==> config.mk <==
export PLATFORM = asap7
export DESIGN_NAME = if_fetch_queue
export DESIGN_NICKNAME = d
export VERILOG_FILES = /design/src/rtl/if_fetch_queue.sv
export SDC_FILE = /design/constraint.sdc
export NUM_CORES = 1
export LEC_CHECK = 0
export BUFFER_PORTS_ARGS = -buffer_cell BUFx2_ASAP7_75t_R
export CAP_MARGIN = 20
export CORE_MARGIN = 1
export CORE_UTILIZATION = 45
export CORNER = TC
export DETAILED_ROUTE_END_ITERATION = 7
export PLACE_DENSITY = 0.76
export SLEW_MARGIN = 10
export SYNTH_ARGS = -nofsm -noshare
export SYNTH_HDL_FRONTEND = slang
export SYNTH_SLANG_ARGS = --single-unit
==> constraint.sdc <==
# times in ps, capacitances in fF
create_clock -name clk -period 375 [get_ports clk]
set_clock_uncertainty 20 [all_clocks]
set_input_delay 75 -clock clk [delete_from_list [all_inputs] [get_ports clk]]
set_output_delay 75 -clock clk [all_outputs]
set_load 5 [all_outputs]
==> src/rtl/if_fetch_queue.sv <==
// Instruction fetch stage with a small prediction-tagged FIFO toward decode.
// Owns the fetch PC, follows the branch predictor's next-PC on every push,
// stalls when the queue is full or fetch is disabled, and flushes on a
// decode redirect.
module if_fetch_queue #(
   parameter logic [31:0] RESET_PC = 32'h0000_0000,
   parameter int unsigned DEPTH    = 4
) (
   input  logic        clk,
   input  logic        rst_n,
   input  logic        fetch_en,
   output logic [31:0] PC_F,
   input  logic        pred_jump_F,
   input  logic [31:0] pred_target,
   input  logic [31:0] imem_rdata,
   output logic        valid_D,
   input  logic        ready_D,
   output logic [31:0] instr_D,
   output logic [31:0] PC_D,
   output logic        pred_jump_D,
   output logic [31:0] pred_target_D,
   input  logic        redirect_D,
   input  logic [31:0] redirect_pc,
   output logic        full
);

   localparam int unsigned PW = $clog2(DEPTH);
   localparam int unsigned CW = PW + 1;

   typedef struct packed {
      logic [31:0] instr;
      logic [31:0] pc;
      logic        jump;
      logic [31:0] target;
   } entry_t;

   entry_t          mem_q [DEPTH];
   logic [31:0]     pc_f_q,   pc_f_d;
   logic [PW-1:0]   rd_ptr_q, rd_ptr_d;
   logic [PW-1:0]   wr_ptr_q, wr_ptr_d;
   logic [CW-1:0]   count_q,  count_d;

   logic            pop;
   logic            push;
   logic            full_w;
   entry_t          head;

   assign full_w  = (count_q == CW'(DEPTH));
   assign valid_D = (count_q != '0);
   assign full    = full_w;
   assign PC_F    = pc_f_q;

   // A full queue can still take a new entry when decode drains the head in
   // the same cycle; a redirect suppresses the push of the wrong-path fetch.
   assign pop  = valid_D & ready_D;
   assign push = fetch_en & ~redirect_D & (~full_w | pop);

   assign head          = mem_q[rd_ptr_q];
   assign instr_D       = head.instr;
   assign PC_D          = head.pc;
   assign pred_jump_D   = head.jump;
   assign pred_target_D = head.target;

   // Next-state for fetch PC, pointers and occupancy; redirect overrides all.
   always_comb begin
      // NOTE: every signal gets a default first so no path leaves it unassigned
      // and no latch is inferred.
      pc_f_d   = pc_f_q;
      rd_ptr_d = rd_ptr_q;
      wr_ptr_d = wr_ptr_q;
      count_d  = count_q;
      if (redirect_D) begin
         pc_f_d   = redirect_pc;
         rd_ptr_d = wr_ptr_q;
         count_d  = '0;
      end else begin
         if (push) begin
            pc_f_d   = pred_target;
            wr_ptr_d = wr_ptr_q + PW'(1);
         end
         if (pop) begin
            rd_ptr_d = rd_ptr_q + PW'(1);
         end
         count_d = count_q + CW'(push) - CW'(pop);
      end
   end

   // Control state registers, cleared asynchronously.
   always_ff @(posedge clk or negedge rst_n) begin
      // NOTE: state registers use non-blocking assignments so every flop
      // samples pre-edge values regardless of statement order.
      if (!rst_n) begin
         pc_f_q   <= RESET_PC;
         rd_ptr_q <= '0;
         wr_ptr_q <= '0;
         count_q  <= '0;
      end else begin
         pc_f_q   <= pc_f_d;
         rd_ptr_q <= rd_ptr_d;
         wr_ptr_q <= wr_ptr_d;
         count_q  <= count_d;
      end
   end

   // Entry storage written on push.
   always_ff @(posedge clk) begin
      // NOTE: the storage array has no reset; an entry is only ever read
      // after it was written, because count gates valid_D.
      if (push) begin
         mem_q[wr_ptr_q] <= '{instr:  imem_rdata,
                              pc:     pc_f_q,
                              jump:   pred_jump_F,
                              target: pred_target};
      end
   end

endmodule
==> flow_metrics.env, run 1 <==
export IMPL_synth_top_cells_by_count="DFFHQNx1, INVx1, AND4x1, AO21x1, BUFx2"
export IMPL_grtUsagem2=0.280
export IMPL_viasPerCell=8.18
export IMPL_hold_viol_final=0
export IMPL_crit_required_ps=280
export IMPL_synth_xor_area_share=0.00265
export IMPL_place_inst=2687
export IMPL_rows=95
export IMPL_hold_depth=3
export IMPL_netlist_instances=2376
export IMPL_rr_endpoint="mem_q[3][53]$_DFFE_PP_"
export IMPL_area_growth_pct=11.4
export IMPL_seq_area_frac_synth=0.423
export IMPL_first_global_vias=21000
export IMPL_worst_setup_path_end_kind="output port"
export IMPL_slowest_delay_ps=67
export IMPL_h_tree_depth=1
export IMPL_worstSetupPathType="reg2out"
export IMPL_hp_class="in2reg"
export IMPL_fillCellCount=3224
export IMPL_min_delay_start="pred_target[19]"
export IMPL_clock_path_buffers=3
export IMPL_synth_most_common_cell="DFFHQNx1"
export IMPL_start_util=0.456
export IMPL_synth_compound_area_frac=0.256
export IMPL_io_buffer_count=232
export IMPL_drc=0
export IMPL_hpwl_um=4640
export IMPL_cts_sinks=427
export IMPL_io_pins=233
export IMPL_place_ws_ps=22.9
export IMPL_seq_area_um2=128
export IMPL_core_area_um2=663
export IMPL_ir_worst_vdd_uv=7630
export IMPL_post_drt_wl_per_cell_um=2.74
export IMPL_ys_warn_count=1
export IMPL_worstPathArrival_ps=350
export IMPL_drv_cap=0
export IMPL_cts_made_buffers=24
export IMPL_die_y_um=27.9
export IMPL_critPathSlowestCell="DFFASRHQNx1"
export IMPL_drive_above_1_share=0.316
export IMPL_max_freq_mhz=2250
export IMPL_worst_pin_slew_ps=340
export IMPL_setup_viol=103
export IMPL_power_density_mw_per_mm2=24100
export IMPL_synthAdderAreaFrac=0.000675
export IMPL_dr_total_vias=23300
export IMPL_synth_comb_area_leader="compound AO/OA/AOI/OAI gates"
export IMPL_diodes=0
export IMPL_syn_area_um2=302
export IMPL_status="finished with violations"
export IMPL_maxSlewViolCount=23
export IMPL_r2r_start="wr_ptr_q[0]$_DFFE_PN0P_"
export IMPL_p_leak_nw=278
export IMPL_place_congestion=0.573
export IMPL_dr_pass1_iters=4
export IMPL_root_buffer="BUFx8"
export IMPL_fin_crit_sh=1.19
export IMPL_drt_iter0_markers=589
export IMPL_insertion_delay_ps=95
export IMPL_period_minus_slack_ps=445
export IMPL_ant_nets=0
export IMPL_synthFlopType="DFFHQNx1"
export IMPL_synth_top_cell_area_share=0.374
export IMPL_clk_pin_slew_ps=20
export IMPL_worstHoldEndpoint="mem_q[2][19]$_DFFE_PP_"
export IMPL_avgSynthCellArea_um2=0.127
export IMPL_yosys_area_top_type="DFFHQNx1"
export IMPL_die_area_um2=779
export IMPL_finalWirelength_um=7820
export IMPL_use_m3=0.233
export IMPL_rsz0062_at_grt="true"
export IMPL_ff2ff_path_depth=4
export IMPL_grt_pass1_wl_um=11500
export IMPL_crit_chain="BUFx6f, BUFx12f, BUFx12f, NAND2x2, OA211x2, AO21x1, BUFx3"
export IMPL_whs_ps=3.72
export IMPL_violations="slew limit, setup timing"
export IMPL_grt_max_degree=117
export IMPL_setup_slack_ps=-69.5
export IMPL_relSlewSlack=-0.0623
export IMPL_critPathMaxFanout=7
export IMPL_synth_top_cells_by_area="DFFHQNx1, AND4x1, AO21x1, DFFASRHQNx1, INVx1"
export IMPL_worst_setup_path_start_kind="flip-flop"
export IMPL_grt_busiest_layer="M2"
export IMPL_track_usage=0.115
export IMPL_synth_simple_area_share=0.195
export IMPL_use_m4=0.0219
export IMPL_cts_tree="built"
export IMPL_die_x_um=27.9
export IMPL_r2r_slack_ps=-5
export IMPL_instances_no_fill=2852
export IMPL_ys_types=31
export IMPL_async_flop_share=0.0913
export IMPL_globalRouteOverflowTotal=0
export IMPL_ys_ff_latch=427
export IMPL_worst_path_most_repeated_cell="BUFx12f"
export IMPL_multi_input_area_um2=138
export IMPL_layout_nets=2699
-- cell usage in the layout, fill, tap and decap left out, types with 2 or more instances in the layout --
| cell type | n |
|---|---|
| BUFx8 | 3 |
| TIEHIx1 | 39 |
| OR2x2 | 34 |
| BUFx10 | 13 |
| XNOR2x2 | 5 |
| OR3x1 | 3 |
| BUFx3 | 98 |
| NAND2x1 | 96 |
| AND3x1 | 3 |
| DFFHQNx1 | 388 |
| INVx3 | 7 |
| NOR2x1 | 69 |
| OA21x2 | 98 |
| AO22x1 | 30 |
| OA31x2 | 2 |
| OAI21x1 | 32 |
| AND2x2 | 10 |
| BUFx16f | 24 |
| AOI211x1 | 2 |
| BUFx2 | 253 |
| AND4x1 | 291 |
| DFFASRHQNx1 | 39 |
| AOI21x1 | 97 |
| OR4x1 | 97 |
| AO21x1 | 273 |
| NAND2x2 | 4 |
| BUFx6f | 36 |
| OA211x2 | 97 |
| INVx1 | 327 |
| BUFx4f | 5 |
| AO21x2 | 119 |
| BUFx12f | 15 |
-- how the worst max path moves through the flow --
stage / start / end / slack [ps] / cells after the start
6_report: rd_ptr_q[0]$_DFFE_PN0P_ / pred_target_D[3] / -70 / 7
5_1_grt: rd_ptr_q[0]$_DFFE_PN0P_ / instr_D[27] / -79 / 6
4_1_cts: rd_ptr_q[0]$_DFFE_PN0P_ / pred_target_D[21] / -66 / 6
3_5_place_dp: ready_D / mem_q[2][77]$_DFFE_PP_ / 23 / 8
3_3_place_gp: rd_ptr_q[0]$_DFFE_PN0P_ / pred_target_D[21] / 28 / 6
2_1_floorplan: count_q[1]$_DFF_PN0_ / count_q[2]$_DFF_PN0_ / 1 / 11
-- sequential cells by signal, indices dropped and copies added, names as in the netlist --
signal    flops
PC_F         32
wr_ptr_q      2
rd_ptr_q      2
count_q       3
mem_q       388
-- power by group --
part / leakage, nW / switching, mW / internal (mW)
sequential: 95.5 / 0.367 / 2.49
combinational: 167 / 2.34 / 1.91
clock: 15.1 / 0.474 / 0.536
-- area by class of cell --
class                   count  share of cell area
clock buffers              41              0.0290
clock inverters             3            0.000649
inverters                 331              0.0433
multi-input cells        1366               0.409
flip-flops and latches    427               0.380
well taps                 238              0.0206
tie cells                  39             0.00507
repair buffers            406               0.113
repair inverters            1            0.000260
-- metrics by stage --
stage                      util  TNS (ps)  instance area (µm²)  power [mW]
after floorplan               -         0                  304        6.17
after global placement    0.472         0                  313        6.77
after detailed placement  0.472         0                  313        6.82
after CTS                 0.501     -5581                  333        7.95
after global routing      0.508     -6667                  337        8.34
final                     0.508     -5673                  337        8.12
-- what timing repair did --
| item | 4_1_cts | 5_1_grt |
|---|---|---|
| hold buffers | 92 | 2 |
| setup buffers | 6 | 11 |
| pin swaps | 1 | 31 |
| gates cloned | 4 | 7 |
| endpoints found under the setup margin | 97 | 119 |
| endpoints found under the hold margin | 188 | 4 |
| gates resized for setup | 71 | 76 |
-- routing by layer --
metal	wire length, µm	up-vias
M7	0	-
M4	1020	274
M1	-	8626
M6	0	0
M5	304	2
M2	2740	12500
M3	3760	1911
-- logic make-up after synthesis --
family,count (synthesis)
xor gates and xnor gates,5
adders and majority gates,1
and+or+nand+nor,609
AOI/OAI and AO/OA,751
other,1
buffers and inverters,582
DFF,427
-- critical path: cells and delay by family, from the launching register on --
kind                   cells  cell delay (ps)
AND/OR/NAND/NOR            1                8
AO/OA/AOI/OAI              2               66
flip-flops                 1               67
buffers and inverters      4              103
Power figures use the tool's default switching activity.
==> run 2: changes to the inputs <==
--- a/config.mk
+++ b/config.mk
@@ -12,6 +12,7 @@
 export CORNER = TC
 export DETAILED_ROUTE_END_ITERATION = 7
 export PLACE_DENSITY = 0.76
+export REMOVE_ABC_BUFFERS = 1
 export SLEW_MARGIN = 10
 export SYNTH_ARGS = -nofsm -noshare
 export SYNTH_HDL_FRONTEND = slang
==> flow_metrics.env, run 2 (synthesis results as in run 1) <==
export IMPL_h_tree_depth=1
export IMPL_worst_path_buf_inv=3
export IMPL_final_common_cell="DFFHQNx1"
export IMPL_viasPerCell=8.10
export IMPL_fillCellCount=3255
export IMPL_fin_setup_tns_ps=-5706
export IMPL_period_minus_slack_ps=444
export IMPL_critical_path_startpoint="rd_ptr_q[0]$_DFFE_PN0P_"
export IMPL_hold_viol_final=0
export IMPL_insertion_delay_ps=98
export IMPL_drv_cap=0
export IMPL_setup_slack_ps=-68.9
export IMPL_r2r_slack_ps=1
export IMPL_place_inst=2696
export IMPL_core_area_um2=663
export IMPL_worstSetupPathType="reg2out"
export IMPL_rsz0062_at_grt="true"
export IMPL_grt_pass1_wl_um=11400
export IMPL_utilization=0.508
export IMPL_clock_path_buffers=3
export IMPL_critPathSlowestCell="DFFASRHQNx1"
export IMPL_dr_total_vias=23100
export IMPL_area_growth_pct=11.5
export IMPL_hp_class="in2async"
export IMPL_largest_reg_flops=388
export IMPL_ir_worst_vdd_uv=9150
export IMPL_status="finished with violations"
export IMPL_post_drt_wl_per_cell_um=2.62
export IMPL_slowest_delay_ps=67
export IMPL_top_register="mem_q"
export IMPL_r2r_start="count_q[0]$_DFF_PN0_"
export IMPL_io_buffer_count=232
export IMPL_cts_tree="built"
export IMPL_root_buffer="BUFx8"
export IMPL_place_congestion=0.546
export IMPL_drc=0
export IMPL_whs_ps=3.03
export IMPL_violations="setup timing"
export IMPL_first_global_vias=21100
export IMPL_crit_family="buffers and inverters"
export IMPL_max_freq_mhz=2250
export IMPL_worst_setup_path_start_kind="flip-flop"
export IMPL_drive_above_1_share=0.319
export IMPL_io_pins=233
export IMPL_dr_pass1_iters=4
export IMPL_highest_layer="M5"
export IMPL_finalWirelength_um=7480
export IMPL_ant_nets=0
export IMPL_crit_chain="BUFx10, BUFx16f, NAND2x1, OA211x2, AO21x1, BUFx3"
export IMPL_ff2ff_path_depth=6
export IMPL_worstPathArrival_ps=349
export IMPL_setup_viol=97
export IMPL_cts_made_buffers=24
export IMPL_maxSlewViolCount=0
export IMPL_critPathMaxFanout=43
export IMPL_globalRouteOverflowTotal=0
export IMPL_layout_nets=2705
export IMPL_relSlewSlack=0.0293
export IMPL_rows=95
export IMPL_worst_setup_path_end_kind="output port"
export IMPL_diodes=0
export IMPL_seq_area_um2=128
export IMPL_grt_max_degree=181
export IMPL_fin_crit_sh=1.18
export IMPL_start_util=0.456
export IMPL_die_y_um=27.9
export IMPL_die_x_um=27.9
export IMPL_cts_sinks=427
export IMPL_worst_pin_slew_ps=311
export IMPL_instances_no_fill=2857
export IMPL_die_area_um2=779
export IMPL_p_leak_nw=279
export IMPL_routedLengthm2_um=2670
export IMPL_hpwl_um=4400
export IMPL_clk_pin_slew_ps=17
export IMPL_track_usage=0.113
export IMPL_crit_required_ps=280
export IMPL_multi_input_area_um2=138
export IMPL_drt_iter0_markers=626
export IMPL_wl_m3_um=3670
export IMPL_m4_wirelength_um=958
export IMPL_mostFrequentLayoutCells="DFFHQNx1, INVx1, AND4x1"
export IMPL_rr_endpoint="mem_q[3][83]$_DFFE_PP_"
export IMPL_power_density_mw_per_mm2=23900
-- run 2: worst max-delay path by stage --
stage                     cells after the start                     end  slack, ps
final                                         6             instr_D[15]        -69
after global routing                          3       pred_target_D[20]        -82
after CTS                                     6                PC_D[14]        -64
after detailed placement                      7  mem_q[3][75]$_DFFE_PP_          6
after global placement                        7  mem_q[3][53]$_DFFE_PP_          9
after floorplan                               3                 PC_D[0]      -1812
-- run 2: cell type report --
type | instances | area share
Tie cell | 39 | 0.00506
Clock inverter | 5 | 0.00208
Timing Repair inverter | 1 | 0.000216
Tap cell | 238 | 0.0206
Sequential cell | 427 | 0.379
Multi-Input combinational cell | 1366 | 0.409
Inverter | 331 | 0.0433
Timing Repair Buffer | 412 | 0.113
Clock buffer | 38 | 0.0275
-- run 2: power by group --
part / internal [mW] / total, mW / switching (mW)
logic: 1.87 / 4.19 / 2.32
registers: 2.49 / 2.86 / 0.368
clock network: 0.519 / 1.00 / 0.484
-- run 2: metrics by stage --
stage	worst slack [ps]	instance area [µm²]	total power, mW
finish	-68.9	337	8.05
global route	-82.1	337	8.28
CTS	-64.0	336	8.01
detailed placement	6.42	314	6.81
global placement	9.21	314	6.77
floorplan	-1812	282	5.15
-- run 2: metal layers --
layer	GRT usage	up-vias
M1	-	8637
M2	0.270	12500
M3	0.234	1781
M4	0.0266	186
M5	0.0171	0
M6	0	0
M7	0	-
-- run 2: what timing repair did --
item / 4_1_cts / 5_1_grt
hold buffers: 99 / 4
endpoints found under the hold margin: 204 / 4
pin swaps: 4 / 9
endpoints found under the setup margin: 97 / 104
setup buffers: 6 / 1
gates resized for setup: 120 / 22
gates cloned: 8 / 0
==> run 3: changes to the inputs <==
--- a/config.mk
+++ b/config.mk
@@ -12,6 +12,7 @@
 export CORNER = TC
 export DETAILED_ROUTE_END_ITERATION = 7
 export PLACE_DENSITY = 0.76
+export RECOVER_POWER = 100
 export REMOVE_ABC_BUFFERS = 1
 export SLEW_MARGIN = 10
 export SYNTH_ARGS = -nofsm -noshare
==> flow_metrics.env, run 3 (synthesis results as in run 1) <==
export IMPL_p_switching_mw=3.17
export IMPL_place_congestion=0.546
export IMPL_p_int_mw=4.88
export IMPL_whs_ps=2.54
export IMPL_die_y_um=27.9
export IMPL_hold_viol_final=0
export IMPL_first_global_vias=21100
export IMPL_grt_max_degree=181
export IMPL_die_x_um=27.9
export IMPL_relSlewSlack=0.00883
export IMPL_maxSlewViolCount=0
export IMPL_worst_setup_path_start_kind="flip-flop"
export IMPL_mostFrequentLayoutCells="DFFHQNx1, INVx1, AND4x1"
export IMPL_period_minus_slack_ps=446
export IMPL_drv_cap=0
export IMPL_largest_reg_flops=388
export IMPL_share_comb_of_total_power=0.520
export IMPL_rows=95
export IMPL_power_density_mw_per_mm2=23900
export IMPL_crit_chain="BUFx10, BUFx16f, NAND2x1, OA211x2, AO21x1, BUFx3"
export IMPL_wl_m3_um=3650
export IMPL_io_pins=233
export IMPL_cts_sinks=427
export IMPL_cts_made_buffers=24
export IMPL_setup_viol=97
export IMPL_clkPwrFrac=0.125
export IMPL_worst_setup_path_end_kind="output port"
export IMPL_drt_iter0_markers=608
export IMPL_track_usage=0.113
export IMPL_hpwl_um=4400
export IMPL_crit_family="buffers and inverters"
export IMPL_worstSetupPathType="reg2out"
export IMPL_viasPerCell=8.09
export IMPL_worstPathArrival_ps=351
export IMPL_drive_above_1_share=0.319
export IMPL_fin_setup_tns_ps=-5805
export IMPL_hp_class="in2async"
export IMPL_worst_pin_slew_ps=317
export IMPL_h_tree_depth=1
export IMPL_pwr_share_seq=0.355
export IMPL_root_buffer="BUFx8"
export IMPL_final_common_cell="DFFHQNx1"
export IMPL_highest_layer="M5"
export IMPL_m4_wirelength_um=946
export IMPL_post_drt_wl_per_cell_um=2.62
export IMPL_insertion_delay_ps=97
export IMPL_top_register="mem_q"
export IMPL_layout_nets=2705
export IMPL_drc=0
export IMPL_switching_share=0.394
export IMPL_crit_required_ps=280
export IMPL_slowest_delay_ps=67
export IMPL_critPathMaxFanout=43
export IMPL_violations="setup timing"
export IMPL_ir_worst_vdd_uv=9150
export IMPL_ant_nets=0
export IMPL_io_buffer_count=232
export IMPL_worst_path_buf_inv=3
export IMPL_fin_crit_sh=1.19
export IMPL_clk_pin_slew_ps=18
export IMPL_finalWirelength_um=7480
export IMPL_area_growth_pct=11.5
export IMPL_die_area_um2=779
export IMPL_max_freq_mhz=2240
export IMPL_critPathSlowestCell="DFFASRHQNx1"
export IMPL_dr_total_vias=23100
export IMPL_p_leak_nw=279
export IMPL_diodes=0
export IMPL_cts_tree="built"
export IMPL_routedLengthm2_um=2690
export IMPL_setup_slack_ps=-71.4
export IMPL_start_util=0.456
export IMPL_place_inst=2696
export IMPL_rsz0062_at_grt="true"
export IMPL_status="finished with violations"
export IMPL_dr_pass1_iters=5
export IMPL_core_area_um2=663
export IMPL_clock_path_buffers=3
export IMPL_globalRouteOverflowTotal=0
export IMPL_grt_pass1_wl_um=11400
export IMPL_instances_no_fill=2857
[run 3: metrics by stage]
stage	util	setup WS [ps]	instance area (µm²)	power [mW]
6_report	0.508	-71.4	337	8.04
5_1_grt	0.508	-82.1	337	8.28
4_1_cts	0.506	-64.0	336	8.01
3_5_place_dp	0.473	6.42	314	6.81
3_3_place_gp	0.473	9.21	314	6.77
2_1_floorplan	-	-1812	282	5.15
[run 3: final cells by class]
class                   count  area [µm²]
fillers                  3256         326
repair buffers            412        38.0
multi-input cells        1366         138
well taps                 238        6.94
flip-flops and latches    427         128
inverters                 331        14.6
repair inverters            1      0.0729
clock buffers              38        9.29
tie cells                  39        1.71
clock inverters             5       0.700
[run 3: what timing repair did]
| item | 4_1_cts | 5_1_grt |
|---|---|---|
| hold buffers | 99 | 4 |
| pin swaps | 4 | 9 |
| gates resized for setup | 120 | 22 |
| setup endpoints to repair | 97 | 104 |
| setup buffers | 6 | 1 |
| gates cloned | 8 | 0 |
| hold endpoints to repair | 204 | 4 |
[run 3: worst register-to-register path: stages (launching register included)]
cell,delay [ps]
DFFASRHQNx1,84
AND2x4,34
AOI211x1,25
BUFx6f,40
AND3x1,48
BUFx10,42
OA21x2,65
[run 3: worst paths after layout]
kind	from	endpoint	slack, ps	cells after the start
min reg2reg	mem_q[1][54]$_DFFE_PP_	mem_q[1][54]$_DFFE_PP_	31	1
max reg2reg	count_q[0]$_DFF_PN0_	mem_q[3][91]$_DFFE_PP_	2	6
max in group asynchronous	rst_n	PC_F[13]$_DFFE_PN0P_	280	1
max	rd_ptr_q[0]$_DFFE_PN0P_	instr_D[15]	-71	6
min in group clk	pred_target[22]	mem_q[0][22]$_DFFE_PP_	4	3
min	rst_n	PC_F[30]$_DFFE_PN0P_	3	1
[run 3: per-layer routing]
layer  vias to the layer above  track usage
M1                        8637            -
M2                       12600        0.270
M3                        1718        0.234
M4                         184       0.0266
M5                           0       0.0171
M6                           0            0
M7                           -            0
[run 3: power groups by stage]
stage	combinational (mW)	sequential [mW]	clock [mW]
floorplan	2.12	3.03	0
global placement	3.87	2.89	0
detailed placement	3.91	2.90	0
CTS	4.15	2.86	1.00
global route	4.35	2.89	1.04
finish	4.19	2.86	1.00
